<file path="config.mk">
export PLATFORM = asap7
export DESIGN_NAME = onehot_splitter
export DESIGN_NICKNAME = d
export VERILOG_FILES = /design/src/rtl/onehot_splitter.sv
export SDC_FILE = /design/constraint.sdc
export NUM_CORES = 1
export LEC_CHECK = 0
export BUFFER_PORTS_ARGS = -buffer_cell BUFx2_ASAP7_75t_R
export CAP_MARGIN = 10
export CELL_PAD_IN_SITES_DETAIL_PLACEMENT = 1
export CELL_PAD_IN_SITES_GLOBAL_PLACEMENT = 1
export CORE_MARGIN = 0.5
export CORE_UTILIZATION = 45
export CORNER = TC
export DETAILED_ROUTE_END_ITERATION = 10
export PLACE_DENSITY_LB_ADDON = 0.1
export SYNTH_ARGS = -nofsm -noshare
export SYNTH_HDL_FRONTEND = slang
export SYNTH_SLANG_ARGS = --single-unit
</file>
<file path="constraint.sdc">
# times in ps, capacitances in fF
create_clock -name clk -period 790 [get_ports clk]
set_input_delay 79 -clock clk [delete_from_list [all_inputs] [get_ports clk]]
set_output_delay 79 -clock clk [all_outputs]
set_load 2 [all_outputs]
</file>
<file path="src/rtl/onehot_splitter.sv">
// onehot_splitter: decomposes a word into a stream of one-hot masks, lowest set bit first
module onehot_splitter #(
  parameter int WIDTH = 32,
  parameter int IDX_W = 5
) (
  input  logic             clk,
  input  logic             rst,
  input  logic             in_valid,
  output logic             in_ready,
  input  logic [WIDTH-1:0] in_data,
  output logic             out_valid,
  input  logic             out_ready,
  output logic [WIDTH-1:0] out_mask,
  output logic [IDX_W-1:0] out_index,
  output logic             out_last
);
  typedef enum logic {IDLE, EMIT} state_t;
  state_t state, state_nxt;
  logic [WIDTH-1:0] res, res_nxt, rest;
  logic [IDX_W-1:0] low_idx;
  logic emit, beat, take;
  assign rest = res & (res - WIDTH'(1));
  always_comb begin
    low_idx = '0;
    for (int i = WIDTH - 1; i >= 0; i--)
      if (res[i]) low_idx = IDX_W'(i);
  end
  assign emit      = !rst && state == EMIT;
  assign out_valid = emit;
  assign out_mask  = emit ? res & (~res + WIDTH'(1)) : '0;
  assign out_index = emit ? low_idx : '0;
  assign out_last  = emit && rest == '0;
  assign beat      = out_valid && out_ready;
  // the last-beat handshake reopens the input so words can run back-to-back
  assign in_ready  = !rst && (state == IDLE || (beat && out_last));
  assign take      = in_valid && in_ready;
  always_comb begin
    state_nxt = take ? EMIT : (beat && out_last) ? IDLE : state;
    res_nxt   = take ? in_data : beat ? rest : res;
  end
  always_ff @(posedge clk) begin
    if (rst) begin
      state <= IDLE;
      res   <= '0;
    end else begin
      state <= state_nxt;
      res   <= res_nxt;
    end
  end
endmodule

</file>
<file path="asap7_excerpts/config.mk">
# From asap7/config.mk (excerpt)
# The design's config.mk overrides what is set with ?=.
export DONT_USE_CELLS          = *x1p*_ASAP7* *xp*_ASAP7*
export DONT_USE_CELLS          += SDF* ICG*
export IO_PLACER_H             ?= M4
export IO_PLACER_V             ?= M5
export PLACE_DENSITY ?= 0.60
export MIN_ROUTING_LAYER       ?= M2
export MIN_CLK_ROUTING_LAYER   ?= M4
export MAX_ROUTING_LAYER       ?= M7
</file>
<file path="asap7_excerpts/tech.lef">
# From asap7/lef/asap7_tech_1x_201209.lef (excerpt)
LAYER M2
  TYPE ROUTING ;
  DIRECTION HORIZONTAL ;
  WIDTH 0.018 ;
  PITCH 0.045 0.036 ;
END M2
LAYER M3
  TYPE ROUTING ;
  DIRECTION VERTICAL ;
  PITCH 0.036 ;
  WIDTH 0.018 ;
END M3
LAYER M4
  TYPE ROUTING ;
  DIRECTION HORIZONTAL ;
  PITCH 0.048 ;
  WIDTH 0.024 ;
END M4
LAYER M5
  TYPE ROUTING ;
  DIRECTION VERTICAL ;
  PITCH 0.048 ;
  WIDTH 0.024 ;
END M5
LAYER M6
  TYPE ROUTING ;
  DIRECTION HORIZONTAL ;
  PITCH 0.064 ;
  WIDTH 0.032 ;
END M6
LAYER M7
  TYPE ROUTING ;
  DIRECTION VERTICAL ;
  PITCH 0.064 ;
  WIDTH 0.032 ;
  TYPE ROUTING ;
  DIRECTION VERTICAL ;
END M7
# From asap7/lef/asap7sc7p5t_28_R_1x_220121a.lef (excerpt)
SITE asap7sc7p5t
  CLASS CORE ;
  SIZE 0.054 BY 0.270 ;
END asap7sc7p5t
</file>
<file path="asap7_excerpts/setRC.tcl">
# From asap7/setRC.tcl (excerpt)
# Resistance in kohm and capacitance in fF, per um of wire. Final timing uses extracted values instead.
set_layer_rc -layer M2 -resistance 4.62311E-02 -capacitance 1.84542E-01
set_layer_rc -layer M3 -resistance 3.63251E-02 -capacitance 1.53955E-01
set_layer_rc -layer M4 -resistance 2.03083E-02 -capacitance 1.89434E-01
set_layer_rc -layer M5 -resistance 1.93005E-02 -capacitance 1.71593E-01
set_layer_rc -layer M6 -resistance 1.18619E-02 -capacitance 1.76146E-01
set_layer_rc -layer M7 -resistance 1.25311E-02 -capacitance 1.47030E-01
set_wire_rc -signal -resistance 3.23151E-02 -capacitance 1.73323E-01
set_wire_rc -clock -resistance 5.13971E-02 -capacitance 1.44549E-01
</file>
<file path="asap7_excerpts/cells.lib">
/* An excerpt, not the whole library; the values are those that the flow read. It holds, for a
   selection of cell families, the type with the most instances after synthesis of run 1. Some cells
   of the worst setup path after layout of run 1 are included. Some of that path's arcs have their
   delay table, in full. All files have the units and conditions of the first. Other cells,
   attributes and tables are omitted. */
/* asap7/lib/NLDM/asap7sc7p5t_AO_RVT_TT_nldm_211120.lib.gz */
library (asap7sc7p5t_AO_RVT_TT_nldm_211120) {
  delay_model : table_lookup;
  capacitive_load_unit (1,ff);
  leakage_power_unit : "1pW";
  time_unit : "1ps";
  voltage_unit : "1V";
  input_threshold_pct_fall : 50;
  input_threshold_pct_rise : 50;
  nom_temperature : 25;
  nom_voltage : 0.7;
  output_threshold_pct_fall : 50;
  output_threshold_pct_rise : 50;
  slew_lower_threshold_pct_fall : 10;
  slew_lower_threshold_pct_rise : 10;
  slew_upper_threshold_pct_fall : 90;
  slew_upper_threshold_pct_rise : 90;
  operating_conditions (PVT_0P7V_25C) {
    process : 1;
    temperature : 25;
    voltage : 0.7;
  }
  lu_table_template (delay_template_7x7_x1) {
    variable_1 : input_net_transition;
    variable_2 : total_output_net_capacitance;
  }
  cell (AO21x1_ASAP7_75t_R) {
    area : 0.08748;
    leakage_power () {
      value : 121.333;
    }
    pin (Y) {
      direction : output;
      function : "(A1 * A2) + (B)";
    }
    pin (A1) {
      direction : input;
      capacitance : 0.556025;
    }
    pin (A2) {
      direction : input;
      capacitance : 0.57002;
    }
    pin (B) {
      direction : input;
      capacitance : 0.570737;
    }
  }
  cell (AOI21x1_ASAP7_75t_R) {
    area : 0.11664;
    pin (Y) {
      direction : output;
      function : "(!A1 * !B) + (!A2 * !B)";
      timing () {
        related_pin : "A2";
        timing_sense : negative_unate;
        timing_type : combinational;
        cell_fall (delay_template_7x7_x1) {
          index_1 ("5, 10, 20, 40, 80, 160, 320");
          index_2 ("0.36, 0.72, 1.44, 2.88, 5.76, 11.52, 23.04");
          values ( \
            "6.73673, 7.811, 9.91174, 14.0489, 22.2616, 38.611, 71.2848", \
            "7.90629, 9.02455, 11.1392, 15.2868, 23.5011, 39.8788, 72.515", \
            "9.68339, 10.9649, 13.3614, 17.7008, 25.9404, 42.3269, 74.9015", \
            "12.2613, 13.8808, 16.7794, 21.8327, 30.7354, 47.1422, 79.8268", \
            "15.6422, 17.7701, 21.5903, 27.9274, 38.5339, 56.5924, 89.5696", \
            "19.6547, 22.5813, 27.8031, 36.315, 50.07, 71.9554, 108.557", \
            "24.397, 28.3656, 35.4219, 46.8271, 65.4933, 93.9671, 138.275" \
          );
        }
      }
    }
    pin (A1) {
      direction : input;
      capacitance : 1.11252;
    }
    pin (A2) {
      direction : input;
      capacitance : 0.963289;
    }
    pin (B) {
      direction : input;
      capacitance : 1.13437;
    }
  }
}
/* asap7/lib/NLDM/asap7sc7p5t_INVBUF_RVT_TT_nldm_220122.lib.gz */
library (asap7sc7p5t_INVBUF_RVT_TT_nldm_211120) {
  cell (INVx1_ASAP7_75t_R) {
    area : 0.04374;
    leakage_power () {
      value : 51.1588;
    }
    pin (Y) {
      direction : output;
      function : "!A";
    }
    pin (A) {
      direction : input;
      capacitance : 0.619928;
    }
  }
}
/* asap7/lib/NLDM/asap7sc7p5t_OA_RVT_TT_nldm_211120.lib.gz */
library (asap7sc7p5t_OA_RVT_TT_nldm_211120) {
  lu_table_template (delay_template_7x7_x1) {
    variable_1 : input_net_transition;
    variable_2 : total_output_net_capacitance;
  }
  cell (OA211x2_ASAP7_75t_R) {
    area : 0.11664;
    pin (Y) {
      direction : output;
      function : "(A1 * B * C) + (A2 * B * C)";
      timing () {
        related_pin : "A2";
        timing_sense : positive_unate;
        timing_type : combinational;
        cell_rise (delay_template_7x7_x1) {
          index_1 ("5, 10, 20, 40, 80, 160, 320");
          index_2 ("1.44, 2.88, 5.76, 11.52, 23.04, 46.08, 92.16");
          values ( \
            "25.6202, 29.7488, 36.6536, 48.8495, 71.9812, 117.597, 208.579", \
            "26.9436, 31.0814, 37.9788, 50.1807, 73.312, 118.939, 209.918", \
            "29.9906, 34.1595, 41.0495, 53.2659, 76.3967, 122.02, 213", \
            "35.6082, 39.7212, 46.6285, 58.8418, 81.9002, 127.527, 218.516", \
            "43.3734, 47.622, 54.6366, 67.0652, 90.2958, 135.911, 226.918", \
            "53.8112, 58.2052, 65.3006, 77.6609, 101.165, 146.851, 237.911", \
            "66.3498, 71.3217, 78.7288, 91.3359, 114.407, 160.049, 251.19" \
          );
        }
      }
    }
    pin (A1) {
      direction : input;
      capacitance : 0.488092;
    }
    pin (A2) {
      direction : input;
      capacitance : 0.516908;
    }
    pin (B) {
      direction : input;
      capacitance : 0.393812;
    }
    pin (C) {
      direction : input;
      capacitance : 0.404454;
    }
  }
}
/* asap7/lib/NLDM/asap7sc7p5t_SEQ_RVT_TT_nldm_220123.lib */
library (asap7sc7p5t_SEQ_RVT_TT_nldm_220123) {
  cell (DFFHQNx1_ASAP7_75t_R) {
    area : 0.2916;
    leakage_power () {
      value : 229.737;
    }
    pin (QN) {
      direction : output;
      function : "IQN";
    }
    pin (CLK) {
      direction : input;
      capacitance : 0.474736;
    }
    pin (D) {
      direction : input;
      capacitance : 0.558822;
    }
    ff (IQN,IQNN) {
      clocked_on : "CLK";
      next_state : "!D";
    }
  }
}
/* asap7/lib/NLDM/asap7sc7p5t_SIMPLE_RVT_TT_nldm_211120.lib.gz */
library (asap7sc7p5t_SIMPLE_RVT_TT_nldm_211120) {
  lu_table_template (delay_template_7x7_x1) {
    variable_1 : input_net_transition;
    variable_2 : total_output_net_capacitance;
  }
  cell (AND3x1_ASAP7_75t_R) {
    area : 0.08748;
    leakage_power () {
      value : 100.76;
    }
    pin (Y) {
      direction : output;
      function : "(A * B * C)";
      timing () {
        related_pin : "B";
        timing_sense : positive_unate;
        timing_type : combinational;
        cell_rise (delay_template_7x7_x1) {
          index_1 ("5, 10, 20, 40, 80, 160, 320");
          index_2 ("0.72, 1.44, 2.88, 5.76, 11.52, 23.04, 46.08");
          values ( \
            "22.9573, 26.7061, 33.1734, 44.982, 67.8443, 113.285, 204.001", \
            "24.1001, 27.8392, 34.2918, 46.1185, 68.9829, 114.424, 205.138", \
            "26.3619, 30.0796, 36.5231, 48.3377, 71.2109, 116.645, 207.375", \
            "30.2558, 34.1009, 40.6426, 52.5282, 75.4107, 120.863, 211.598", \
            "36.0929, 39.9638, 46.6283, 58.6928, 81.8073, 127.282, 218.033", \
            "44.0733, 48.1499, 54.9234, 67.0659, 90.2441, 136.11, 226.82", \
            "55.2132, 59.7234, 66.812, 79.244, 102.313, 148.075, 239.221" \
          );
        }
      }
    }
    pin (A) {
      direction : input;
      capacitance : 0.589755;
    }
    pin (B) {
      direction : input;
      capacitance : 0.553015;
    }
    pin (C) {
      direction : input;
      capacitance : 0.55229;
    }
  }
}
</file>
* Word level (Yosys, flattened, before mapping)
Cells that the tools add are included.
** Storage, ports and cells
- Word-level logic and storage cells :: 57
- Register bits :: 33
- Output and inout port bits :: 40
** Cells by class
- Mux-type cells :: 38
- Reduce and logical (&&, ||, !) cells :: 11
- Add/subtract/negate cells :: 2
- Bitwise operators :: 4
** Operators by type and width (number)
- 2-to-1 mux 5 bit :: 33
- 2-to-1 mux 32 bit :: 3
- AND 32 bit :: 2
- adder 32 x 1 -> 32 bit, second input constant :: 1
- zero test 32 bit :: 1
- inverter 32 bit :: 1
- subtractor 32 x 1 -> 32 bit, second input constant :: 1
- logical AND 1 bit :: 6
- nonzero test 2 bit :: 2
- 2-to-1 mux 1 bit :: 2
- zero test 1 bit :: 1
- logical OR 1 bit :: 1
- inverter 1 bit :: 1

* Logic depth before layout (Yosys ltp)
Gate-level depths: netlist of run 1.
- Depth in word-level cells :: 33
- Depth in mapped cells :: 11
- Mapped depth without buffers :: 8

* Worst setup path before layout of run 1
Ideal clock, no wire load.
- Path type :: register to output
- Start :: register res[6]
- End :: output port in_ready
- Data required time :: 711.0 ps
- Path buffers :: 1
- Data arrival time :: 355.0 ps
- Stages on the path, launching flop included :: 10
- Setup slack :: 356.0 ps
- Cell sequence :: DFFHQNx1 AND5x2 BUFx6f AND3x2 OA211x2 AND5x1 AND5x2 AND3x1 AOI21x1 NOR2x1
** On the way
- Cells in the longest elaborated chain, start to end :: 7
** Ends and longest elaborated chain
- start, declared :: RTL line 19 : logic [WIDTH-1:0] res, res_nxt, rest;
- start signal, assigned :: RTL line 47 : res <= res_nxt;
- subtractor 32 x 1 -> 32 bit :: RTL line 22 : assign rest = res & (res - WIDTH'(1));
- AND 32 bit (*) :: RTL line 22
- zero test 32 bit (*) :: RTL line 32 : assign out_last = emit && rest == '0;
- logical AND 1 bit (*) :: RTL line 32
- named net out_last :: RTL line 15 : output logic out_last
- logical AND 1 bit (*) :: RTL line 35 : assign in_ready = !rst && (state == IDLE || (beat && out_last));
- logical OR 1 bit (*) :: RTL line 35
- logical AND 1 bit (*) :: RTL line 35
- end, declared :: RTL line 9 : output logic in_ready,
Mark *: on every way through the listed nets, which the timed path passes. The rest lies on a longest branch.

* Final worst setup path of run 1
- Start :: register res[0]
- End :: output port in_ready
** On the way
- Cells in the longest elaborated chain, start to end :: 7
** Ends and longest elaborated chain (RTL line)
- subtractor 32 x 1 -> 32 bit :: 22
- AND 32 bit (*) :: 22
- zero test 32 bit (*) :: 32
- logical AND 1 bit (*) :: 32
- logical AND 1 bit (*) :: 35
- logical OR 1 bit (*) :: 35
- logical AND 1 bit (*) :: 35
Mark *: on every way between the ends. The rest lies on a longest branch, timed or not.

* The excerpt's cells in the synthesized netlist of run 1
** Cells by type
- INVx1 :: number 54, total area 2.362 µm²
- AND3x1 :: number 44, total area 3.849 µm²
- AO21x1 :: number 35, total area 3.062 µm²
- DFFHQNx1 :: number 33, total area 9.623 µm²
- OA211x2 :: number 11, total area 1.283 µm²
- AOI21x1 :: number 2, total area 0.233 µm²
- other types (23) :: number 189, total area 19.800 µm²
- all cells :: number 368, total area 40.212 µm²

* Cell delays on the worst setup path of the routed design of run 1
With extracted wires. A load is pins plus wire; the timer also models wire resistance, so a delay can differ from the table's value at that load.
** Launch
- Path type :: register to output
- Clock arrival at the launching flip-flop :: 51.8 ps
** Arcs
- DFFHQNx1 :: pins CLK to QN, edge in and out rise to rise, wire delay to the input 0.0 ps, slew at the input 31.9 ps, fanout 12, load 9.31 fF, cell delay 95.3 ps, arrival at the output 147.1 ps
- AND5x2 :: pins E to Y, edge in and out rise to rise, wire delay to the input 1.0 ps, slew at the input 94.4 ps, fanout 12, load 8.65 fF, cell delay 67.1 ps, arrival at the output 215.2 ps
- AND4x2 :: pins A to Y, edge in and out rise to rise, wire delay to the input 1.4 ps, slew at the input 51.1 ps, fanout 16, load 11.02 fF, cell delay 68.2 ps, arrival at the output 284.9 ps
- AND3x1 :: pins B to Y, edge in and out rise to rise, wire delay to the input 1.8 ps, slew at the input 61.4 ps, fanout 3, load 2.96 fF, cell delay 44.0 ps, arrival at the output 330.7 ps
- OA211x2 :: pins A2 to Y, edge in and out rise to rise, wire delay to the input 0.3 ps, slew at the input 33.4 ps, fanout 1, load 1.16 fF, cell delay 32.9 ps, arrival at the output 364.0 ps
- AND5x2 :: pins D to Y, edge in and out rise to rise, wire delay to the input 0.1 ps, slew at the input 13.7 ps, fanout 3, load 2.41 fF, cell delay 43.7 ps, arrival at the output 407.8 ps
- AND3x1 :: pins C to Y, edge in and out rise to rise, wire delay to the input 0.2 ps, slew at the input 20.5 ps, fanout 2, load 1.85 fF, cell delay 31.6 ps, arrival at the output 439.6 ps
- AOI21x1 :: pins A2 to Y, edge in and out rise to fall, wire delay to the input 0.3 ps, slew at the input 22.8 ps, fanout 2, load 1.76 fF, cell delay 14.8 ps, arrival at the output 454.6 ps
- NOR2x1 :: pins B to Y, edge in and out fall to rise, wire delay to the input 0.1 ps, slew at the input 22.1 ps, fanout 1, load 0.64 fF, cell delay 12.2 ps, arrival at the output 467.0 ps
- BUFx2 :: pins A to Y, edge in and out rise to rise, wire delay to the input 0.1 ps, slew at the input 20.0 ps, fanout 1, load 2.08 fF, cell delay 23.6 ps, arrival at the output 490.7 ps
** At the end point
- Data arrival time :: 490.8 ps
- Data required time :: 711.0 ps
- Setup slack :: 220.2 ps

==> run summary, run 1 <==
Walking the worst path, the cells encountered are AND5x2, AND4x2, AND3x1, OA211x2, AND5x2, AND3x1, AOI21x1, NOR2x1, BUFx2. Of the cells placed in the final design, the portion with a size suffix greater than 1 is 0.340. The tree is rooted in a BUFx2_ASAP7_75t_R.

The reg2reg setup slack is 294 ps. The amount of wire on M3 after detailed routing came out at 500 um. The routed design has 993 um of wire. The worst reg-to-reg path cell count is 8. The area overhead of the layout relative to synthesis came out at 13.4%.

The maximum number of pins on one net before global-route repair is 35. Total power for the finished layout comes to 0.143 mW. The worst register-to-register path ends at res[29]. IR analysis of the VDD net gives a maximum drop of 0.790 mV. The count of pins over their slew limit is 0.

The dominant cell type by area after synthesis is DFFHQNx1_ASAP7_75t_R. The number of instances on the worst hold path is 3. The proportion of netlist area held by the largest area contributor came out at 0.239.

The total of endpoints with negative setup slack in the final report is 0. The count of antenna-violating nets left after detailed routing is 0. The run finished with clean final reports. The maximum clock frequency came out at 1.75 GHz. The clock sink count came out at 33.

The number of global-route vias before repair is 3392. The number of DRC violations after detailed routing is 0. The count of final hold-check violations was 0. The count of buffers from port buffering came out at 75. The clock tree from TritonCTS is done.

The number of synthesis warnings is 1. Dividing the detail-routed wire length by the instance count gives 2.02 um. The first global-routing pass estimated 1.57 mm of wire.

Across the run, the number of max-cap violations was 0. STA classifies the critical path startpoint as a register. In this run the worst hold path is classified as input pin to register. The worst register-to-register path begins at res[0].

In this run the number of H-tree levels came out at 2. The antenna diode instance count came out at 0. The number of buffer and inverter stages on the critical path came out at 1. The boundary pin count is 76. The final route contains 3645 vias. The post-synthesis cell area came out at 40.2 um^2. Setup repair after global routing left no endpoint under its margin.

The clock period could shrink to 570 ps. The total core area is 86.3 um^2. The synthesized net count came out at 404. The slowest stage of the critical path belongs to the cell DFFHQNx1_ASAP7_75t_R. The static leakage power is 40.5 nW. The worst clock skew is 4.68 ps.

The pre-antenna-repair detailed-routing pass consisted of 3 iterations. The worst hold path terminates at res[20]. The mean area per synthesized cell came out at 0.109 um^2. The post-cts hold buffer count came out at 0. The worst max-slew margin expressed relative to the limit is 0.416.

The actual transition at the worst max-transition pin came out at 187 ps. The number of nets in the layout came out at 459. The arrival time at the worst endpoint is 491 ps. For this configuration, the core starts out at a cell density of 0.466. Dividing total power by cell area gives a power density of 3130 mW/mm^2. The iteration-0 DRC count of the detailed router is 125.

Of the available clock period, the critical path in the final layout requires 0.721. TritonCTS created 5 clock buffers. The placer congestion estimate came out at 0.525. In this design, the stage delay of the slowest critical-path cell is 95 ps. The wire length on M2 came out at 384 um. The post-synthesis sequential area ratio is 0.239. The sum of negative setup slack came out at 0 ps. The M4 wire length is 75 um. The required time at the endpoint of the critical path came out at 711 ps.

The global-route congestion overflow total came out at 0. The count of cells resized by post-cts repair is 0. In this run the most critical hold path is launched from in_data[20].

The per-cell via count in the routed design came out at 7.42. Row generation in the floorplan step produced 34 rows. STA classifies the critical path endpoint as an output pin.

No sink is reached through more buffers than the 2 on the longest clock path. The total track usage came out at 0.110. Of all nets on the critical path, the largest fanout is 16.

The gate count of the mapped netlist is 368. The HPWL reported at the end of detailed placement came out at 712 um. The clock slew seen by the registers of the worst setup and hold paths came out at 32 ps. The insertion delay of the later-clocked pin in the worst-skew pair came out at 53 ps.

The floorplan step defined a die boundary enclosing 109 um^2. The kind of cell adding the most delay to the critical path is simple AND/OR/NAND/NOR gates. The number of setup buffers added after CTS came out at 0. The setup path with the least slack is of type register to output pin. Synthesis inferred 33 register bits. Yosys attributes the largest share of cell area to DFFHQNx1_ASAP7_75t_R (24%), AND4x1_ASAP7_75t_R (10%), AND3x1_ASAP7_75t_R (9.6%). The x dimension of the die came out at 10.5 um. The count of distinct cell types in the synthesized netlist came out at 29. The die height is 10.5 um.
## cell usage after synthesis
master and number:
AO221x1_ASAP7_75t_R 1, OA21x2_ASAP7_75t_R 13, NOR2x1_ASAP7_75t_R 4, OR2x2_ASAP7_75t_R 1, AND5x2_ASAP7_75t_R 4, OR3x1_ASAP7_75t_R 7
OR4x1_ASAP7_75t_R 15, BUFx6f_ASAP7_75t_R 6, AND3x2_ASAP7_75t_R 2, BUFx2_ASAP7_75t_R 15, AO21x1_ASAP7_75t_R 35, OAI21x1_ASAP7_75t_R 18
AOI21x1_ASAP7_75t_R 2, BUFx3_ASAP7_75t_R 3, AND2x2_ASAP7_75t_R 20, AO21x2_ASAP7_75t_R 3, AND4x2_ASAP7_75t_R 2, AND3x1_ASAP7_75t_R 44
AO32x1_ASAP7_75t_R 1, OA211x2_ASAP7_75t_R 11, DFFHQNx1_ASAP7_75t_R 33, BUFx4f_ASAP7_75t_R 4, MAJx2_ASAP7_75t_R 2, AND5x1_ASAP7_75t_R 2
NAND2x1_ASAP7_75t_R 21, OA22x2_ASAP7_75t_R 3, INVx1_ASAP7_75t_R 54, NOR3x1_ASAP7_75t_R 2, AND4x1_ASAP7_75t_R 40
## power breakdown
part / leakage (nW) / internal, mW / switching (mW)
Combinational: 32.6 / 0.0275 / 0.0271
Clock: 0.546 / 0.00998 / 0.0168
Sequential: 7.41 / 0.0537 / 0.00778
Total: 40.5 / 0.0912 / 0.0517
## per-stage QoR
step	hold slack [ps]	instance area, um^2	utilization	instances	setup WS (ps)
finish	39.0	45.6	0.529	491	220
global route	36.5	45.6	0.529	491	207
CTS	38.8	45.6	0.529	491	225
detailed placement	78.0	45.1	0.522	484	261
global placement	74.9	45.1	0.522	484	265
floorplan	70.4	40.2	-	368	356
## sequential cells by signal, indices dropped and copies added (netlist names)
signal	cells
state	1
res	32
## kinds of logic (layout without fill, tap and decap cells)
| family | after synthesis | in the layout | synth area share |
|---|---|---|---|
| and+or+nand+nor | 164 | 164 | 0.404 |
| AOI/OAI and AO/OA | 87 | 87 | 0.224 |
| buffers and inverters | 82 | 137 | 0.126 |
| DFF | 33 | 33 | 0.239 |
| adders and majority gates | 2 | 2 | 0.00653 |
## tightest hold or removal path, stage by stage
cell	delay, ps
BUFx2_ASAP7_75t_R	15
INVx1_ASAP7_75t_R	8
OAI21x1_ASAP7_75t_R	8
## layout by cell type (no fill, tap or decap), types with 15 or more instances in the layout
cell type	n
AO21x1_ASAP7_75t_R	35
AND3x1_ASAP7_75t_R	44
INVx1_ASAP7_75t_R	54
NAND2x1_ASAP7_75t_R	21
DFFHQNx1_ASAP7_75t_R	33
AND4x1_ASAP7_75t_R	40
OAI21x1_ASAP7_75t_R	18
OR4x1_ASAP7_75t_R	15
BUFx2_ASAP7_75t_R	81
AND2x2_ASAP7_75t_R	20
## metal layers
metal | share of wire | vias up | global-route usage
M6 | 0 | 0 | 0
M2 | 0.39 | 1982 | 0.247
M3 | 0.50 | 188 | 0.231
M5 | 0.032 | 0 | 0.0305
M7 | 0 | - | 0
M1 | - | 1424 | -
M4 | 0.076 | 51 | 0.0258
## area by class of cell
type / count / area, um^2
fillers: 708 / 40.6
well taps: 68 / 1.98
flip-flops and latches: 33 / 9.62
clock buffers: 7 / 0.554
repair buffers: 76 / 5.55
multi-input cells: 253 / 25.5
inverters: 54 / 2.36
## worst max path at each step
stage | from | to | cells after the start | slack (ps)
after floorplan | res[6] | in_ready | 9 | 356
after global placement | rst | res[25] | 8 | 265
after detailed placement | rst | res[26] | 8 | 261
after CTS | res[0] | in_ready | 9 | 225
after global routing | res[0] | in_ready | 9 | 207
final | res[0] | in_ready | 9 | 220
No activity file was read; power rests on OpenSTA's default activity.
==> inputs of run 2 (changes only) <==
Settings changed: CORE_UTILIZATION 45 to 41.
Clock period 790 ps to 580 ps, I/O delays scaled along.
==> run 2 against run 1 <==
  * Combinational power rose by 38%
  * Routed wire length rose by 3.4%
  * Clock power rose by 38%
  * Clock skew rose by 0.79 ps
  * Critical path depth did not move
  * Via count fell by 0.77%
  * Die area rose by 8.8%
  * Clock-buffer cell count did not move
  * Design area rose by 0.77%
  * Cell count rose by 1.2%
  * Total power rose by 37%
  * First-iteration DRC count fell by 30%
  * Critical path type unchanged
  * Largest power group unchanged
==> run summary, run 2 (same netlist as run 1, synthesis figures left out) <==
The per-cell via count in the routed design came out at 7.28. Across the VDD grid, the largest voltage drop is 1.14 mV. The part of the power in the clock network is 0.189. The tree is rooted in a BUFx2_ASAP7_75t_R.

The static leakage power came out at 41.0 nW. The largest register by flop count is res. The floorplan die area is 119 um^2. M2 is the most crowded layer.

The number of DRC violations after detailed routing is 0. The internal power summed over all cells came out at 0.125 mW. The area overhead of the layout relative to synthesis came out at 14.3%.

Before antenna repair, the detailed router went through 2 iterations. The number of buffers created by CTS came out at 5. 76 I/O pins were placed. The post-route clock period utilization is 0.934. The total power per unit cell area is 4260 mW/mm^2.

Of the total power, the share spent switching nets is 0.364. The maximum clock path buffer count is 2. The minimum period implied by the final worst setup slack is 542 ps. The flow ran to the end, and the final reports show no timing, DRC or antenna violations. For the final routed database, the setup TNS stands at 0 ps. The number of filler cells placed in the layout came out at 761. Leaving out fill and tap cells, the most frequent cells in the layout are BUFx2_ASAP7_75t_R (81), INVx1_ASAP7_75t_R (54), AND3x1_ASAP7_75t_R (44). The actual transition at the worst max-transition pin came out at 144 ps. For the worst setup path, the data required time is 522 ps.

Summing over every cut layer, the via total after detailed routing is 3617. The first global-routing pass estimated 1.64 mm of wire. Setup repair after global routing left no endpoint under its margin. The maximum clock frequency is 1.85 GHz. The portion of total power attributed to combinational logic is 0.386. The tool flagged a number of max-cap violations equal to 0. The worst setup path is launched from a register. The total of endpoints with negative setup slack in the final report is 0.

The global-route congestion overflow total came out at 0. The global-route M2 utilization came out at 0.241. The number of gates resized after CTS was 0.

The total area inside the core boundary comes to 95.5 um^2. The count of antenna-violating nets left after detailed routing is 0. The number of global-route vias before repair came out at 3433.

The setup path with the least slack is of type register to output pin. The post-detailed-route wirelength per cell came out at 2.07 um. The number of nets in the layout is 461. In this run the horizontal extent of the chip is 10.9 um. The share of final-layout standard cells stronger than drive strength 1 came out at 0.344. The placer congestion estimate came out at 0.526. The post-cts hold buffer count is 0. The final routed wirelength across all metal layers came out at 1.03 mm.

The power consumption is 0.196 mW. The total track usage came out at 0.105. The global-route track usage on M3 came out at 0.213. The proportion of power drawn by flip-flops and latches is 0.425. Clock tree synthesis found a total of 33 sinks.

TritonCTS built the clock tree. The insertion delay of the later-clocked pin in the worst-skew pair came out at 53 ps. In this run the worst hold path is classified as input pin to register. The flip-flop count of the largest register, all copies and words added came out at 32. The number of rows in the core area is 36. The switching power is 0.0713 mW. The maximum number of pins on one net before global-route repair came out at 35. The worst setup path is captured at an output pin.

The worst pin sits at a relative slew slack of 0.549. The iteration-0 DRC count of the detailed router is 87. After clock tree synthesis, the setup repair step added 0 buffers. The count of pins over their slew limit was 0. In the final layout, the registers with the most flip-flops are res x32, state x1. The M4 layer usage reported by global route is 0.0258.

The count of buffers added on input and output ports is 75. The HPWL reported at the end of detailed placement came out at 749 um. The die height is 10.9 um.

The worst clock skew came out at 5.47 ps. The antenna diode instance count is 0. Of all nets on the critical path, the largest fanout is 16. The clock slew seen by the registers of the worst setup and hold paths came out at 34 ps. The count of final hold-check violations came out at 0. The effective utilization at floorplan is 0.421.

The depth of the CTS H-tree is 2. STA puts the critical path data arrival time at 484 ps. Leaving out fill and tap cells, the most frequent cell in the layout is BUFx2_ASAP7_75t_R.
## run 2: layout make-up
type / instances / area [um^2] / share of cell area
Sequential cell: 33 / 9.62 / 0.209
Inverter: 54 / 2.36 / 0.0514
Tap cell: 72 / 2.10 / 0.0457
Timing Repair Buffer: 78 / 5.79 / 0.126
Multi-Input combinational cell: 253 / 25.5 / 0.556
Clock buffer: 7 / 0.554 / 0.0121
## run 2: metrics by stage
| step | setup WS [ps] | hold WS (ps) | utilization | instances | instance area (um^2) |
|---|---|---|---|---|---|
| finish | 38.4 | 17.8 | 0.481 | 497 | 46.0 |
| global route | 24.0 | 14.1 | 0.481 | 497 | 46.0 |
| CTS | 39.6 | 17.3 | 0.481 | 497 | 46.0 |
| detailed placement | 92.8 | 74.9 | 0.475 | 490 | 45.4 |
| global placement | 100 | 73.9 | 0.475 | 490 | 45.4 |
| floorplan | 167 | 62.5 | - | 368 | 40.2 |
## run 2: per-layer routing
| layer | wire length, um | up-vias |
|---|---|---|
| M1 | - | 1428 |
| M2 | 412 | 1958 |
| M3 | 510 | 184 |
| M4 | 73 | 47 |
| M5 | 30 | 0 |
| M6 | 0 | 0 |
| M7 | 0 | - |
## run 2: path summary, 6_finish.rpt
check / start / endpoint / slack [ps] / cells after the start
min: in_data[8] / res[8] / 18 / 3
max reg2reg: res[0] / res[19] / 86 / 9
max: res[0] / in_ready / 38 / 9
min reg2reg: res[30] / res[30] / 75 / 2
## run 2: power by group through the flow
stage	sequential (mW)	clock, mW	combinational, mW
2_1_floorplan	0.0810	0	0.0713
3_3_place_gp	0.0860	0	0.0749
3_5_place_dp	0.0860	0	0.0755
4_1_cts	0.0832	0.0373	0.0757
5_1_grt	0.0838	0.0397	0.0791
6_report	0.0832	0.0371	0.0756
## run 2: critical path, stage by stage (launching register included)
cell,delay [ps]
DFFHQNx1_ASAP7_75t_R,94
AND5x2_ASAP7_75t_R,67
AND4x2_ASAP7_75t_R,66
AND3x1_ASAP7_75t_R,42
OA211x2_ASAP7_75t_R,32
AND5x2_ASAP7_75t_R,44
AND3x1_ASAP7_75t_R,32
AOI21x1_ASAP7_75t_R,15
NOR2x1_ASAP7_75t_R,12
BUFx2_ASAP7_75t_R,24
